`src/rtl/mult_sequencer_if.sv`:
```
// Bundle of the upstream, multiplier-side and downstream signals of the multiply sequencer.
// master is the sequencer's view; slave is the view of the surrounding logic.
interface mult_sequencer_if;
   logic        in_valid;
   logic        in_ready;
   logic [7:0]  in_a;
   logic [7:0]  in_b;
   logic        mul_put;
   logic [7:0]  mul_idata;
   logic        mul_ready;
   logic [15:0] mul_result;
   logic        mul_result_valid;
   logic        mul_get;
   logic        out_valid;
   logic [15:0] out_data;
   logic        out_ready;
   logic [15:0] done_count;
   logic        proto_err;

   modport master (
      input  in_valid, in_a, in_b, mul_ready, mul_result, mul_result_valid, out_ready,
      output in_ready, mul_put, mul_idata, mul_get, out_valid, out_data, done_count, proto_err
   );

   modport slave (
      output in_valid, in_a, in_b, mul_ready, mul_result, mul_result_valid, out_ready,
      input  in_ready, mul_put, mul_idata, mul_get, out_valid, out_data, done_count, proto_err
   );
endinterface

```
`src/rtl/mult_sequencer.sv`:
```
// Queues operand pairs, feeds them byte-wise to a put/get multiplier and
// forwards each 16-bit product downstream through a one-entry output register.
module mult_sequencer #(
   parameter int DEPTH = 4
) (
   input logic            clk,
   input logic            rst_b,
   mult_sequencer_if.master bus
);

   localparam int PTR_W = (DEPTH > 2) ? $clog2(DEPTH) : 1;
   localparam logic [PTR_W:0] DEPTH_C = (PTR_W+1)'(DEPTH);

   typedef enum logic [1:0] {IDLE, SEND_A, SEND_B, WAIT_RES} state_t;

   state_t           state_q, state_d;
   logic [7:0]       memA_q [DEPTH];
   logic [7:0]       memB_q [DEPTH];
   logic [PTR_W-1:0] wrPtr_q, rdPtr_q;
   logic [PTR_W:0]   count_q, count_d;
   logic             outValid_q, outValid_d;
   logic [15:0]      outData_q, outData_d;
   logic [15:0]      doneCount_q, doneCount_d;
   logic             protoErr_q, protoErr_d;

   logic             push, pop, load, consume, protoSet;
   logic             mulPut, mulGet;
   logic [7:0]       mulIdata;

   assign bus.in_ready   = (count_q != DEPTH_C);
   assign push           = bus.in_valid && bus.in_ready;
   assign consume        = outValid_q && bus.out_ready;
   assign protoSet       = (bus.mul_result_valid && ((state_q == SEND_A) || (state_q == SEND_B)))
                        || (!bus.mul_ready && (state_q == IDLE));

   assign bus.mul_put    = mulPut;
   assign bus.mul_idata  = mulIdata;
   assign bus.mul_get    = mulGet;
   assign bus.out_valid  = outValid_q;
   assign bus.out_data   = outData_q;
   assign bus.done_count = doneCount_q;
   assign bus.proto_err  = protoErr_q;

   always_ff @(posedge clk) begin
      if (push) begin
         memA_q[wrPtr_q] <= bus.in_a;
         memB_q[wrPtr_q] <= bus.in_b;
      end
   end

   always_comb begin
      count_d = count_q;
      case ({push, pop})
         2'b10:   count_d = count_q + 1'b1;
         2'b01:   count_d = count_q - 1'b1;
         default: count_d = count_q;
      endcase
   end

   // Pair bytes are only dropped from the FIFO once the multiplier has taken both.
   always_comb begin
      state_d  = state_q;
      mulPut   = 1'b0;
      mulIdata = 8'h00;
      mulGet   = 1'b0;
      pop      = 1'b0;
      load     = 1'b0;
      case (state_q)
         IDLE: begin
            if (count_q != '0) state_d = SEND_A;
         end
         SEND_A: begin
            mulPut   = 1'b1;
            mulIdata = memA_q[rdPtr_q];
            if (bus.mul_ready) state_d = SEND_B;
         end
         SEND_B: begin
            mulPut   = 1'b1;
            mulIdata = memB_q[rdPtr_q];
            if (bus.mul_ready) begin
               pop     = 1'b1;
               state_d = WAIT_RES;
            end
         end
         WAIT_RES: begin
            if (bus.mul_result_valid && (!outValid_q || bus.out_ready)) begin
               mulGet  = 1'b1;
               load    = 1'b1;
               state_d = IDLE;
            end
         end
         default: state_d = IDLE;
      endcase
   end

   always_comb begin
      outValid_d  = outValid_q;
      outData_d   = outData_q;
      doneCount_d = doneCount_q;
      protoErr_d  = protoErr_q;
      if (consume) begin
         outValid_d  = 1'b0;
         doneCount_d = doneCount_q + 16'd1;
      end
      if (load) begin
         outValid_d = 1'b1;
         outData_d  = bus.mul_result;
      end
      if (protoSet) protoErr_d = 1'b1;
   end

   always_ff @(posedge clk or negedge rst_b) begin
      if (!rst_b) begin
         state_q     <= IDLE;
         wrPtr_q     <= '0;
         rdPtr_q     <= '0;
         count_q     <= '0;
         outValid_q  <= 1'b0;
         outData_q   <= 16'h0000;
         doneCount_q <= 16'h0000;
         protoErr_q  <= 1'b0;
      end else begin
         state_q     <= state_d;
         count_q     <= count_d;
         outValid_q  <= outValid_d;
         outData_q   <= outData_d;
         doneCount_q <= doneCount_d;
         protoErr_q  <= protoErr_d;
         if (push) wrPtr_q <= wrPtr_q + 1'b1;
         if (pop)  rdPtr_q <= rdPtr_q + 1'b1;
      end
   end

endmodule

```
`src/flat_wrapper.sv`:
```
// flat-port wrapper written by rule: the top's interface ports become plain ports
module mult_sequencer_flat 
#(
   parameter int DEPTH = 4
)
  (clk, rst_b, bus_in_valid, bus_in_a, bus_in_b, bus_mul_ready, bus_mul_result, bus_mul_result_valid, bus_out_ready, bus_in_ready, bus_mul_put, bus_mul_idata, bus_mul_get, bus_out_valid, bus_out_data, bus_done_count, bus_proto_err);
  mult_sequencer_if bus_i ();
  input logic clk;
  input logic rst_b;
  input wire logic [$bits(bus_i.in_valid)-1:0] bus_in_valid;
  input wire logic [$bits(bus_i.in_a)-1:0] bus_in_a;
  input wire logic [$bits(bus_i.in_b)-1:0] bus_in_b;
  input wire logic [$bits(bus_i.mul_ready)-1:0] bus_mul_ready;
  input wire logic [$bits(bus_i.mul_result)-1:0] bus_mul_result;
  input wire logic [$bits(bus_i.mul_result_valid)-1:0] bus_mul_result_valid;
  input wire logic [$bits(bus_i.out_ready)-1:0] bus_out_ready;
  output wire logic [$bits(bus_i.in_ready)-1:0] bus_in_ready;
  output wire logic [$bits(bus_i.mul_put)-1:0] bus_mul_put;
  output wire logic [$bits(bus_i.mul_idata)-1:0] bus_mul_idata;
  output wire logic [$bits(bus_i.mul_get)-1:0] bus_mul_get;
  output wire logic [$bits(bus_i.out_valid)-1:0] bus_out_valid;
  output wire logic [$bits(bus_i.out_data)-1:0] bus_out_data;
  output wire logic [$bits(bus_i.done_count)-1:0] bus_done_count;
  output wire logic [$bits(bus_i.proto_err)-1:0] bus_proto_err;
  assign bus_i.in_valid = bus_in_valid;
  assign bus_i.in_a = bus_in_a;
  assign bus_i.in_b = bus_in_b;
  assign bus_i.mul_ready = bus_mul_ready;
  assign bus_i.mul_result = bus_mul_result;
  assign bus_i.mul_result_valid = bus_mul_result_valid;
  assign bus_i.out_ready = bus_out_ready;
  assign bus_in_ready = bus_i.in_ready;
  assign bus_mul_put = bus_i.mul_put;
  assign bus_mul_idata = bus_i.mul_idata;
  assign bus_mul_get = bus_i.mul_get;
  assign bus_out_valid = bus_i.out_valid;
  assign bus_out_data = bus_i.out_data;
  assign bus_done_count = bus_i.done_count;
  assign bus_proto_err = bus_i.proto_err;
  mult_sequencer #(.DEPTH(DEPTH)) u_core (.clk(clk), .rst_b(rst_b), .bus(bus_i));
endmodule
```
`config.mk`:
```
export PLATFORM = asap7
export DESIGN_NAME = mult_sequencer_flat
export DESIGN_NICKNAME = d
export VERILOG_FILES = /design/src/rtl/mult_sequencer_if.sv /design/src/rtl/mult_sequencer.sv /design/src/flat_wrapper.sv
export SDC_FILE = /design/constraint.sdc
export NUM_CORES = 1
export LEC_CHECK = 0
export BUFFER_PORTS_ARGS = -buffer_cell BUFx2_ASAP7_75t_R
export CAP_MARGIN = 25
export CORE_ASPECT_RATIO = 1.25
export CORE_MARGIN = 2
export CORE_UTILIZATION = 58
export CORNER = TC
export CTS_CLUSTER_DIAMETER = 5
export CTS_CLUSTER_SIZE = 10
export DETAILED_ROUTE_END_ITERATION = 16
export PLACE_DENSITY = 0.82
export SETUP_SLACK_MARGIN = 30.0
export SYNTH_ARGS = -nofsm -noshare
export SYNTH_HDL_FRONTEND = slang
export SYNTH_SLANG_ARGS = --single-unit
```
`constraint.sdc`:
```
# times in ps, capacitances in fF
create_clock -name clk -period 350 [get_ports clk]
set_input_delay 52.5 -clock clk [delete_from_list [all_inputs] [get_ports clk]]
set_output_delay 52.5 -clock clk [all_outputs]
set_load 2 [all_outputs]
```
After elaboration in Yosys (flattened, before gate mapping)
Memories as Yosys holds them, arrays and structs flattened. Index checks and enable logic that the tools add are counted.

Memories: 2. RAM bits: 64. Word-level logic and storage cells: 57. Bits in registers: 43. Output and inout port bits: 45. Bits of input ports: 38.

Memories: u_core.memA_q (depth 4, bits a word 8, rd ports 1, clocked after Yosys merged registers in 0, wr ports 1, RTL line mult_sequencer.sv:17) `logic [7:0] memA_q [DEPTH];`; u_core.memB_q (depth 4, bits a word 8, rd ports 1, clocked after Yosys merged registers in 0, wr ports 1, RTL line mult_sequencer.sv:18) `logic [7:0] memB_q [DEPTH];`.

Add/sub/neg operators: 5. Eq/ne operators: 10. Multiplexer cells: 16. Reductions and logical operators: 16.

Operator list (number): $add 16x1->16 const B (1); $pmux 8 s2 (1); $mux 1 (9); $mux 2 (4); $pmux 2 s4 (1); $eq 2x2->1 const B (3); $ne 2x2->1 const B (3); $pmux 3 s2 (1); $logic_and 1x1->1 (5); $add 2x1->2 const B (2); $eq 2x1->1 const B (2); $reduce_and 4->1 (1); $reduce_bool 2->1 (2); $add 3x1->3 const B (1); $logic_or 1x1->1 (3); $ne 3x3->1 const B (1); $reduce_bool 3->1 (1); $sub 3x1->3 const B (1); $logic_not 1->1 (2); $logic_not 2->1 (1); $ne 2x1->1 const B (1); $reduce_or 2->1 (1).

Depth between registers and ports, before layout
Gate-level depths: netlist of run 1.

Depth in word-level cells: 6. Depth in mapped cells: 6. Gate-level depth less buffers: 4.

Least setup slack after synthesis of run 1
Ideal clock, no wire load.

Kind: reg2out. Start: reg u_core.rdPtr_q[0]. End: out bus_mul_idata[7]. Data required time: 297.5 ps. Arrival time: 226.6 ps. Slack: 70.9 ps. Buffers on the path: 2. Cell stages (with the launch flop): 7. Cell sequence: DFFASRHQNx1 -> BUFx2 -> BUFx3 -> NAND2x1 -> OA211x2 -> OA21x2 -> OR2x2.

Longest elaborated chain between the ends: 2. Elaborated cells between the ends (all ways): 3.

RTL lines: start, declared (RTL line mult_sequencer.sv:19) `logic [PTR_W-1:0] wrPtr_q, rdPtr_q;`; start signal, assigned (RTL line mult_sequencer.sv:130) `if (pop) rdPtr_q <= rdPtr_q + 1'b1;`; $mem_v2 4x8 (on tied branches); $pmux 8 s2 * (RTL line mult_sequencer.sv:68) `case (state_q)`; end, declared (RTL line flat_wrapper.sv:19) `output wire logic [$bits(bus_i.mul_idata)-1:0] bus_mul_idata;`.

Every way passes the cells marked *; elsewhere a longest branch is shown, timed or not.

Worst setup path in the final report of run 1
Start: reg u_core.rdPtr_q[0]. End: out bus_mul_idata[5].

Same word-level chain as after synthesis.

==> flow_summary.json, run 1 <==
{
  "io_buffers": 82,
  "clockBufferDepth": 2,
  "dieArea_um2": 235,
  "ys.flop_type": "DFFHQNx1",
  "pre_cts_ws_ps": 64.9,
  "vias_per_cell": 6.69,
  "cts.sinks": 107,
  "ys_top_cells_by_area": "DFFHQNx1 25%, DFFASRHQNx1 22%, AO21x1 10%",
  "fin_crit_sh_pct": 101,
  "path_max_fanout": 21,
  "rsz0062_at_grt": "true",
  "antenna_cells": 0,
  "gp_congestion": 0.546,
  "synth_warnings": 1,
  "drt-initial-drc-count": 129,
  "hold_start": "bus_mul_result[10]",
  "multi_input_area_um2": 32.5,
  "grt_overflow": 0,
  "worstPathArrival_ps": 302,
  "htreeDepth": 3,
  "hold_viol": 0,
  "yosys-top-cells-count": "90 x INVx1, 87 x AO21x1, 64 x DFFHQNx1",
  "synthMostInstantiatedCell": "INVx1",
  "grt_pass1_wl_mm": 2.38,
  "worst_setup_path_end_kind": "output port",
  "grt_max_degree": 44,
  "ys_seq_area_share_pct": 47.2,
  "clk_latency_ps": 67,
  "crit_required_ps": 298,
  "worstMarginPinSlew_ps": 195,
  "fin_crit_ps": 354,
  "synthDistinctLibCells": 26,
  "die_w_um": 14.1,
  "hold_path.class": "in -> reg",
  "seqCellArea_um2": 35.0,
  "ys_ff_latch": 107,
  "dpl.hpwl_mm": 1.06,
  "dr.pass1.iters": 4,
  "netlist_area_um2": 74.0,
  "ff2ff_path_depth": 4,
  "drcViolationCount": 0,
  "criticalPathCategory": "reg -> out",
  "utilization_pct": 70.4,
  "first_global_vias": 4794,
  "finalSetupViolations": 2,
  "synth_cells": 563,
  "path_clk_slew_ps": 30,
  "ios": 83,
  "initial_core_util_pct": 59.3,
  "status": "finished, violations left",
  "finalClockSkew_ps": 5.34,
  "r2r-end": "u_core.memA_q[1][7]$_DFFE_PP_",
  "crit-reg2reg-launch": "u_core.count_q[0]$_DFFE_PN0P_",
  "drt-total-wl_mm": 1.54,
  "grt_usage_pct": 7.71,
  "async_flop_share_pct": 40.2,
  "ant_nets": 0,
  "drt-wirelength-per-cell_um": 1.95,
  "cts_tree": "done",
  "r2r_slack_ps": 63,
  "holdPathStages": 2,
  "holdWs_ps": 4.19,
  "synth_top_area_share_pct": 25.2,
  "layout-drive-gt1-share_pct": 32.5,
  "synth.largest_area_cell": "DFFHQNx1",
  "peakVddDrop_mv": 7.93,
  "dieHeight_um": 16.6,
  "rows": 46,
  "holdPathEnd": "u_core.bus.out_data[10]$_DFFE_PN0P_",
  "core-area_um2": 125,
  "setup_slack_ps": -4.32,
  "syn2layout_area_growth_pct": 18.6,
  "fillers": 641,
  "cts_buffers": 9,
  "fmax_ghz": 2.82,
  "via_count": 5307,
  "slew_viol_final": 0,
  "cp-start-kind": "register",
  "p_total_w": 0.00195,
  "p_leak_nw": 65.2,
  "root_buffer": "BUFx4",
  "power_density_nw_per_um2": 22200,
  "layout.nets": 734,
  "violations": "setup timing",
  "slew_headroom_pct": 39.1,
  "synth.avg_cell_area_um2": 0.131,
  "maxCapViolCount": 0
}
-- worst max-delay path, stage by stage, from the launching register on --
cell and delay [ps]:
DFFASRHQNx1 64, BUFx6f 26, BUFx12f 22, NAND2x1 12, OA211x2 35, OA21x2 25
OR2x2 25, BUFx6f 18
-- state kept, by name, indices dropped and copies added, names as in the netlist --
signal / count
u_core.memB_q: 32
u_core.state_q: 2
u_core.bus.out_data: 16
u_core.rdPtr_q: 2
u_core.count_q: 3
u_core.bus.done_count: 16
u_core.wrPtr_q: 2
u_core.bus.proto_err: 1
u_core.memA_q: 32
u_core.bus.out_valid: 1
-- stage by stage --
| stage | instance area, µm² | TNS, ps | cells |
|---|---|---|---|
| 2_1_floorplan | 75.8 | 0 | 605 |
| 3_3_place_gp | 83.2 | 0 | 757 |
| 3_5_place_dp | 83.2 | 0 | 757 |
| 4_1_cts | 86.4 | 0 | 781 |
| 5_1_grt | 87.8 | -60.4 | 793 |
| 6_report | 87.8 | -8.52 | 793 |
-- cell families after synthesis --
group | after synthesis | synth area share, %
and+or+nand+nor | 162 | 19.7
AOI/OAI and AO/OA | 149 | 19.9
buffers and inverters | 124 | 8.81
DFF | 107 | 47.2
xor gates and xnor gates | 20 | 4.37
other | 1 | 0.0591
-- layer usage --
| layer | share of wire (%) | wire length [µm] | global-route usage [%] | up-vias |
|---|---|---|---|---|
| M1 | - | - | - | 2043 |
| M2 | 35 | 545 | 16.8 | 2870 |
| M3 | 49 | 763 | 15.4 | 337 |
| M4 | 11 | 165 | 2.41 | 53 |
| M5 | 4.1 | 64 | 2.88 | 2 |
| M6 | 0 | 0 | 0 | 2 |
| M7 | 0.19 | 3 | 0.168 | - |
-- worst max-delay path by stage --
| stage | from | slack (ps) | end |
|---|---|---|---|
| 3_3_place_gp | u_core.rdPtr_q[0]$_DFFE_PN0P_ | 69 | bus_mul_idata[0] |
| 6_report | u_core.rdPtr_q[0]$_DFFE_PN0P_ | -4 | bus_mul_idata[5] |
| 3_5_place_dp | u_core.rdPtr_q[1]$_DFFE_PN0P_ | 65 | bus_mul_idata[5] |
| 5_1_grt | u_core.rdPtr_q[0]$_DFFE_PN0P_ | -11 | bus_mul_idata[4] |
| 4_1_cts | u_core.rdPtr_q[0]$_DFFE_PN0P_ | 0.1 | bus_mul_idata[5] |
| 2_1_floorplan | u_core.rdPtr_q[0]$_DFFE_PN0P_ | 71 | bus_mul_idata[7] |
-- power breakdown --
| group | internal [W] | switching [W] | total [W] |
|---|---|---|---|
| Clock | 0.0000850 | 0.000123 | 0.000207 |
| Combinational | 0.000511 | 0.000461 | 0.000972 |
| Sequential | 0.000640 | 0.000125 | 0.000766 |
| Total | 0.00124 | 0.000709 | 0.00195 |
-- layout make-up --
cell class / instances / area share [%]
multi-input combinational: 331 / 37.1
timing repair buffer: 114 / 11.1
clock inverter: 5 / 0.714
inverter: 90 / 4.50
sequential: 107 / 39.8
tie: 43 / 2.14
tap: 92 / 3.06
clock buffer: 11 / 1.63
-- layout by cell type (no fill, tap or decap), types with 33 or more instances in the layout --
cell	count
INVx1	90
OA211x2	39
BUFx2	90
NAND2x1	33
AND3x1	34
TIEHIx1	43
DFFASRHQNx1	43
NOR2x1	52
AO21x1	87
DFFHQNx1	64
-- what timing repair did --
| action | CTS | global route |
|---|---|---|
| cloned | 2 | 0 |
| setup buffers | 1 | 2 |
| setup endpoints to repair | 8 | 9 |
| hold buffers | 5 | 10 |
| gates resized for setup | 12 | 14 |
| hold endpoints to repair | 5 | 10 |
No activity file was read; power rests on OpenSTA's default activity.
==> run 2: changes to the inputs <==
--- a/config.mk
+++ b/config.mk
@@ -5,6 +5,7 @@
 export SDC_FILE = /design/constraint.sdc
 export NUM_CORES = 1
 export LEC_CHECK = 0
+export ABC_AREA = 1
 export BUFFER_PORTS_ARGS = -buffer_cell BUFx2_ASAP7_75t_R
 export CAP_MARGIN = 25
 export CORE_ASPECT_RATIO = 1.25
@@ -14,6 +15,7 @@
 export CTS_CLUSTER_DIAMETER = 5
 export CTS_CLUSTER_SIZE = 10
 export DETAILED_ROUTE_END_ITERATION = 16
+export GPL_ROUTABILITY_DRIVEN = 0
 export PLACE_DENSITY = 0.82
 export SETUP_SLACK_MARGIN = 30.0
 export SYNTH_ARGS = -nofsm -noshare
==> run 2 against run 1 <==
Net effect: the run now ends clean; clock skew down 0.36 ps; sequential share of layout area shrank 2.0 points; hold slack is essentially flat; count of clock-buffer cells in the layout rose by 2; sequential cell count stayed put; routed wire length up 5.7%; via count is 1.4% higher; total power increased by 7.0%; synthesized cell count shrank 1.6%; maximum frequency up 4.6%; highest routed layer is now M5; combinational power up 8%; utilization up 0.57 points.
==> flow_summary.json, run 2 <==
{
  "setup_slack_ps": 11.4,
  "hold_start": "bus_mul_result[0]",
  "ant_nets": 0,
  "path_max_fanout": 8,
  "layout.nets": 736,
  "grt_max_degree": 44,
  "dpl.cell_count": 751,
  "drcViolationCount": 0,
  "synth_comb_area_leader": "compound AO/OA/AOI/OAI gates",
  "dr_wl_m3_um": 852,
  "ys.flop_type": "DFFHQNx1",
  "synth_top_area_share_pct": 24.0,
  "worst_setup_path_end_kind": "output port",
  "grt_pass1_wl_mm": 2.55,
  "p_leak_nw": 69.5,
  "pwr-share-seq_pct": 36.4,
  "worstPathArrival_ps": 286,
  "vias_per_cell": 6.75,
  "ios": 83,
  "power_frac_comb_pct": 50.3,
  "top_regs": "u_core.memA_q x32, u_core.memB_q x32",
  "drt-total-wl_mm": 1.63,
  "dieHeight_um": 16.9,
  "pre_cts_ws_ps": 58.3,
  "drt-wirelength-per-cell_um": 2.05,
  "first_global_vias": 5042,
  "cts_tree": "done",
  "synth_compound_area_share_pct": 31.7,
  "wl_m4_um": 155,
  "rows": 47,
  "die_w_um": 14.4,
  "fin_crit_sh_pct": 96.8,
  "power.share.switching_pct": 39.5,
  "clockBufferDepth": 2,
  "drt-initial-drc-count": 83,
  "fin_crit_ps": 339,
  "synth_cells": 554,
  "crit-reg2reg-launch": "u_core.count_q[0]$_DFFE_PN0P_",
  "worstMarginPinSlew_ps": 197,
  "via_count": 5381,
  "utilization_pct": 71.0,
  "layout-drive-gt1-share_pct": 27.2,
  "grt_overflow": 0,
  "synth_xor_area_share_pct": 3.72,
  "peakVddDrop_mv": 7.34,
  "cts.sinks": 107,
  "finalSetupViolations": 0,
  "core-area_um2": 130,
  "synth_warnings": 1,
  "hold_viol": 0,
  "mostFrequentLayoutCells": "100 x AO21x1, 90 x BUFx2, 84 x OAI21x1, 64 x DFFHQNx1, 62 x INVx1",
  "rsz0062_at_grt": "true",
  "crit_start": "u_core.rdPtr_q[1]$_DFFE_PN0P_",
  "synth.largest_area_cell": "DFFHQNx1",
  "dr.pass1.iters": 3,
  "hold_path.class": "in -> reg",
  "async_flop_share_pct": 40.2,
  "ys_seq_area_share_pct": 45.0,
  "synthDistinctLibCells": 26,
  "power_density_nw_per_um2": 22500,
  "highest_layer": "M5",
  "seqCellArea_um2": 35.0,
  "path_clk_slew_ps": 32,
  "syn2layout_area_growth_pct": 18.9,
  "synth.avg_cell_area_um2": 0.140,
  "cp-start-kind": "register",
  "criticalPathCategory": "reg -> out",
  "grt_usage_pct": 8.02,
  "synthMostInstantiatedCell": "AO21x1",
  "yosys-top-cells-count": "100 x AO21x1, 84 x OAI21x1, 64 x DFFHQNx1, 64 x INVx1, 48 x NAND2x1",
  "multi_input_area_um2": 36.9,
  "fin_setup_tns_ps": 0,
  "slew_headroom_pct": 38.4,
  "clock_power_share_pct": 13.3,
  "antenna_cells": 0,
  "r2r_slack_ps": 49,
  "initial_core_util_pct": 59.7,
  "maxCapViolCount": 0,
  "clk_latency_ps": 67,
  "synthSimpleGateAreaFrac_pct": 12.1,
  "finalClockSkew_ps": 4.99,
  "synth-adder-area-share_pct": 0,
  "holdWs_ps": 4.16,
  "p_int_w": 0.00126,
  "crit_required_ps": 298,
  "dieArea_um2": 243,
  "ys_top_cells_by_area": "DFFHQNx1 24%, DFFASRHQNx1 21%, OAI21x1 13%",
  "ys_ff_latch": 107,
  "finalNonFillerCells": 797,
  "p_switching_w": 0.000822,
  "status": "finished clean",
  "layout_commonest_cell": "AO21x1",
  "cts_buffers": 9,
  "io_buffers": 82,
  "fmax_ghz": 2.95,
  "root_buffer": "BUFx4",
  "slew_viol_final": 0,
  "fillers": 631,
  "dpl.hpwl_mm": 1.10,
  "netlist_area_um2": 77.7,
  "htreeDepth": 3,
  "drt-m2-wl_um": 561
}
## run 2: kinds of logic (layout without fill, tap and decap cells)
group,count (synthesis),count (layout)
flops,107,107
simple gates,93,93
buf+inv,97,204
xor+xnor,18,18
other cells,1,43
compound gates,238,238
## run 2: path summary, 6_finish.rpt
check                           cells after the start                              endpoint
min in group asynchronous                           1   u_core.bus.out_data[10]$_DFFE_PN0P_
worst min register to register                      2         u_core.memB_q[3][6]$_DFFE_PP_
worst min-delay path                                2    u_core.bus.out_data[0]$_DFFE_PN0P_
worst max-delay path                                7                      bus_mul_idata[3]
worst max register to register                      5         u_core.wrPtr_q[1]$_DFFE_PN0P_
max in group asynchronous                           1  u_core.bus.done_count[4]$_DFFE_PN0P_
## run 2: power by group through the flow
| stage | Sequential, W | Combinational, W | Clock (W) |
|---|---|---|---|
| 3_5_place_dp | 0.000778 | 0.000959 | 0 |
| 5_1_grt | 0.000769 | 0.00110 | 0.000288 |
| 6_report | 0.000759 | 0.00105 | 0.000276 |
| 2_1_floorplan | 0.000758 | 0.000831 | 0 |
| 4_1_cts | 0.000759 | 0.00102 | 0.000278 |
| 3_3_place_gp | 0.000772 | 0.000947 | 0 |
## run 2: final cells by class
class                           count  area share (%)
Timing Repair Buffer              123            11.1
Sequential cell                   107            37.8
Multi-Input combinational cell    349            39.9
Tap cell                           94            2.97
Inverter                           65            3.12
Clock inverter                      3           0.347
Tie cell                           43            2.04
Clock buffer                       13            2.64
## run 2: stage by stage
step | area [µm²] | power [W]
2_1_floorplan | 79.5 | 0.00159
3_3_place_gp | 86.3 | 0.00172
3_5_place_dp | 86.3 | 0.00174
4_1_cts | 90.5 | 0.00206
5_1_grt | 92.4 | 0.00215
6_report | 92.4 | 0.00208
## run 2: routing by layer
| layer | vias to the layer above | GRT usage [%] |
|---|---|---|
| M7 | - | 0 |
| M6 | 0 | 0 |
| M5 | 0 | 2.40 |
| M4 | 53 | 2.12 |
| M3 | 320 | 17.3 |
| M2 | 2943 | 16.9 |
| M1 | 2065 | - |
## run 2: repair_timing
item,4_1_cts,5_1_grt
endpoints found under the hold margin,0,16
cloned,4,1
setup endpoints to repair,9,8
pin swaps,4,6
gates resized for setup,20,13
setup buffers,5,4
hold buffers,0,16
## run 2: critical path, stage by stage (launching register included)
cell and delay [ps]:
DFFASRHQNx1 75, INVx2 27, BUFx12f 24, AO21x1 22, AOI21x1 11, OAI21x1 21, NAND2x1 12, BUFx3 21
==> run 3: changes to the inputs <==
--- a/config.mk
+++ b/config.mk
@@ -8,8 +8,7 @@
 export ABC_AREA = 1
 export BUFFER_PORTS_ARGS = -buffer_cell BUFx2_ASAP7_75t_R
 export CAP_MARGIN = 25
-export CORE_ASPECT_RATIO = 1.25
-export CORE_MARGIN = 2
+export CORE_MARGIN = 1.5
 export CORE_UTILIZATION = 58
 export CORNER = TC
 export CTS_CLUSTER_DIAMETER = 5
==> run 3 against run 2 <==
Net effect: sequential cell count is the same; global-route usage increased by 1.1 points; utilization decreased by 2.1 points; cell count down 2.8%; maximum frequency grew 1.6%; hold slack about the same; largest cell class unchanged; via count up 0.89%.
==> flow_summary.json, run 3 (synthesis results as in run 2) <==
{
  "crit_required_ps": 298,
  "core-area_um2": 131,
  "fin_setup_tns_ps": 0,
  "hold_viol": 0,
  "rsz0062_at_grt": "true",
  "slew_headroom_pct": 38.4,
  "io_buffers": 82,
  "clk_latency_ps": 67,
  "path_cells": "BUFx3 -> INVx4 -> BUFx6f -> AO21x1 -> AOI21x1 -> OAI21x1 -> NAND2x1 -> BUFx3",
  "utilization_pct": 68.9,
  "pwr-share-seq_pct": 37.9,
  "power.share.switching_pct": 40.8,
  "worst_setup_path_end_kind": "output port",
  "layout-drive-gt1-share_pct": 26.0,
  "fillers": 640,
  "worstMarginPinSlew_ps": 197,
  "mostFrequentLayoutCells": "100 x AO21x1, 84 x OAI21x1, 79 x BUFx2, 64 x DFFHQNx1, 61 x INVx1",
  "clockBufferDepth": 2,
  "drcViolationCount": 0,
  "cpPeakStageDelay_ps": 65,
  "drt-initial-drc-count": 95,
  "root_buffer": "BUFx4",
  "rows": 42,
  "drt-total-wl_mm": 1.57,
  "vias_per_cell": 7.01,
  "drt-wirelength-per-cell_um": 2.02,
  "worstPathArrival_ps": 281,
  "p_switching_w": 0.000817,
  "layout.nets": 724,
  "cts.sinks": 107,
  "ant_nets": 0,
  "first_global_vias": 5027,
  "cp_top_family": "buffers and inverters",
  "syn2layout_area_growth_pct": 16.2,
  "fin_crit_sh_pct": 95.2,
  "dieArea_um2": 212,
  "maxCapViolCount": 0,
  "top_regs": "u_core.memA_q x32, u_core.memB_q x32",
  "p_total_w": 0.00200,
  "cpMaxStageDelayCell": "DFFASRHQNx1",
  "path_clk_slew_ps": 30,
  "fmax_ghz": 3.00,
  "cp-start-kind": "register",
  "layout_commonest_cell": "AO21x1",
  "criticalPathCategory": "reg -> out",
  "p_leak_nw": 67.0,
  "grt_max_degree": 44,
  "power_frac_comb_pct": 52.5,
  "peakVddDrop_mv": 6.26,
  "htreeDepth": 3,
  "dpl.hpwl_mm": 1.06,
  "via_count": 5429,
  "finalSetupViolations": 0,
  "finalClockSkew_ps": 4.69,
  "grt_usage_pct": 9.11,
  "dieHeight_um": 14.6,
  "die_w_um": 14.6,
  "grt_pass1_wl_mm": 2.50,
  "cts_buffers": 9,
  "initial_core_util_pct": 59.3,
  "p_int_w": 0.00119,
  "power_density_nw_per_um2": 22200,
  "hold_path.class": "in -> reg",
  "grt_overflow": 0,
  "path_max_fanout": 8,
  "fin_crit_ps": 333,
  "status": "finished clean",
  "crit_buf_inv": 4,
  "cts_tree": "done",
  "worst_path_most_repeated_cell": "BUFx3",
  "ios": 83,
  "clock_power_share_pct": 9.6,
  "dr.pass1.iters": 3,
  "slew_viol_final": 0,
  "antenna_cells": 0
}
## run 3: changes by cell type in the layout (fill, tap and decap cells not counted)
cell / before / now
BUFx2: 90 / 79
INVx4: 0 / 1
INVx3: 0 / 3
INVx6: 1 / 0
BUFx12f: 2 / 3
INVx5: 2 / 1
INVx1: 62 / 61
BUFx24: 3 / 0
## run 3: timing repair
item | CTS | global route
hold buffers | 0 | 5
pin swaps | 6 | 5
cloned | 5 | 0
setup buffers | 9 | 0
endpoints found under the hold margin | 0 | 5
setup endpoints to repair | 9 | 8
resized for setup | 31 | 5
## run 3: worst register-to-register path, delay by kind of cell (launching register included)
family	cells	stage delay (ps)
and+or+nand+nor	4	180
DFF	1	79
AOI/OAI and AO/OA	1	32
## run 3: area by class of cell
cell class | instances | area [µm²] | area share, %
inverters | 65 | 2.96 | 3.28
tie cells | 43 | 1.88 | 2.08
clock buffers | 12 | 1.36 | 1.50
clock inverters | 4 | 0.292 | 0.323
multi-input cells | 349 | 36.9 | 40.8
well taps | 84 | 2.45 | 2.71
repair buffers | 111 | 9.52 | 10.5
flip-flops and latches | 107 | 35.0 | 38.7
## run 3: worst paths after layout
path                                                from                                   end  slack, ps  cells after the start
max                        u_core.rdPtr_q[1]$_DFFE_PN0P_                      bus_mul_idata[3]         17                      8
max reg2reg                u_core.count_q[0]$_DFFE_PN0P_         u_core.wrPtr_q[1]$_DFFE_PN0P_         42                      5
min reg2reg                u_core.memB_q[3][2]$_DFFE_PP_         u_core.memB_q[3][2]$_DFFE_PP_         62                      2
max in group asynchronous                          rst_b  u_core.bus.done_count[3]$_DFFE_PN0P_        291                      1
min in group asynchronous                          rst_b   u_core.bus.out_data[10]$_DFFE_PN0P_         13                      1
min                                   bus_mul_result[12]   u_core.bus.out_data[12]$_DFFE_PN0P_          4                      2
## run 3: through the flow
step	worst slack (ps)	instance area (µm²)	instances	hold slack, ps
global route	5.88	90.3	775	0.309
finish	16.8	90.3	775	4.16
CTS	18.9	89.7	770	2.31
detailed placement	33.0	86.0	740	62.9
global placement	42.0	86.0	740	62.2
floorplan	74.0	79.5	596	31.3
## run 3: layer usage
metal	track usage, %	part of all wire (%)	vias up	routed length, µm
M6	0	0	0	0
M1	-	-	2041	-
M3	19.1	49	391	769
M5	2.43	2.6	0	40
M2	20.5	37	2954	577
M4	2.18	11	43	178
M7	0	0	-	0
## run 3: power groups by stage
stage | Clock [W] | Sequential (W) | Combinational [W]
after floorplan | 0 | 0.000758 | 0.000831
after global placement | 0 | 0.000772 | 0.000950
after detailed placement | 0 | 0.000778 | 0.000963
after CTS | 0.000193 | 0.000758 | 0.00104
after global routing | 0.000202 | 0.000769 | 0.00110
final | 0.000192 | 0.000759 | 0.00105
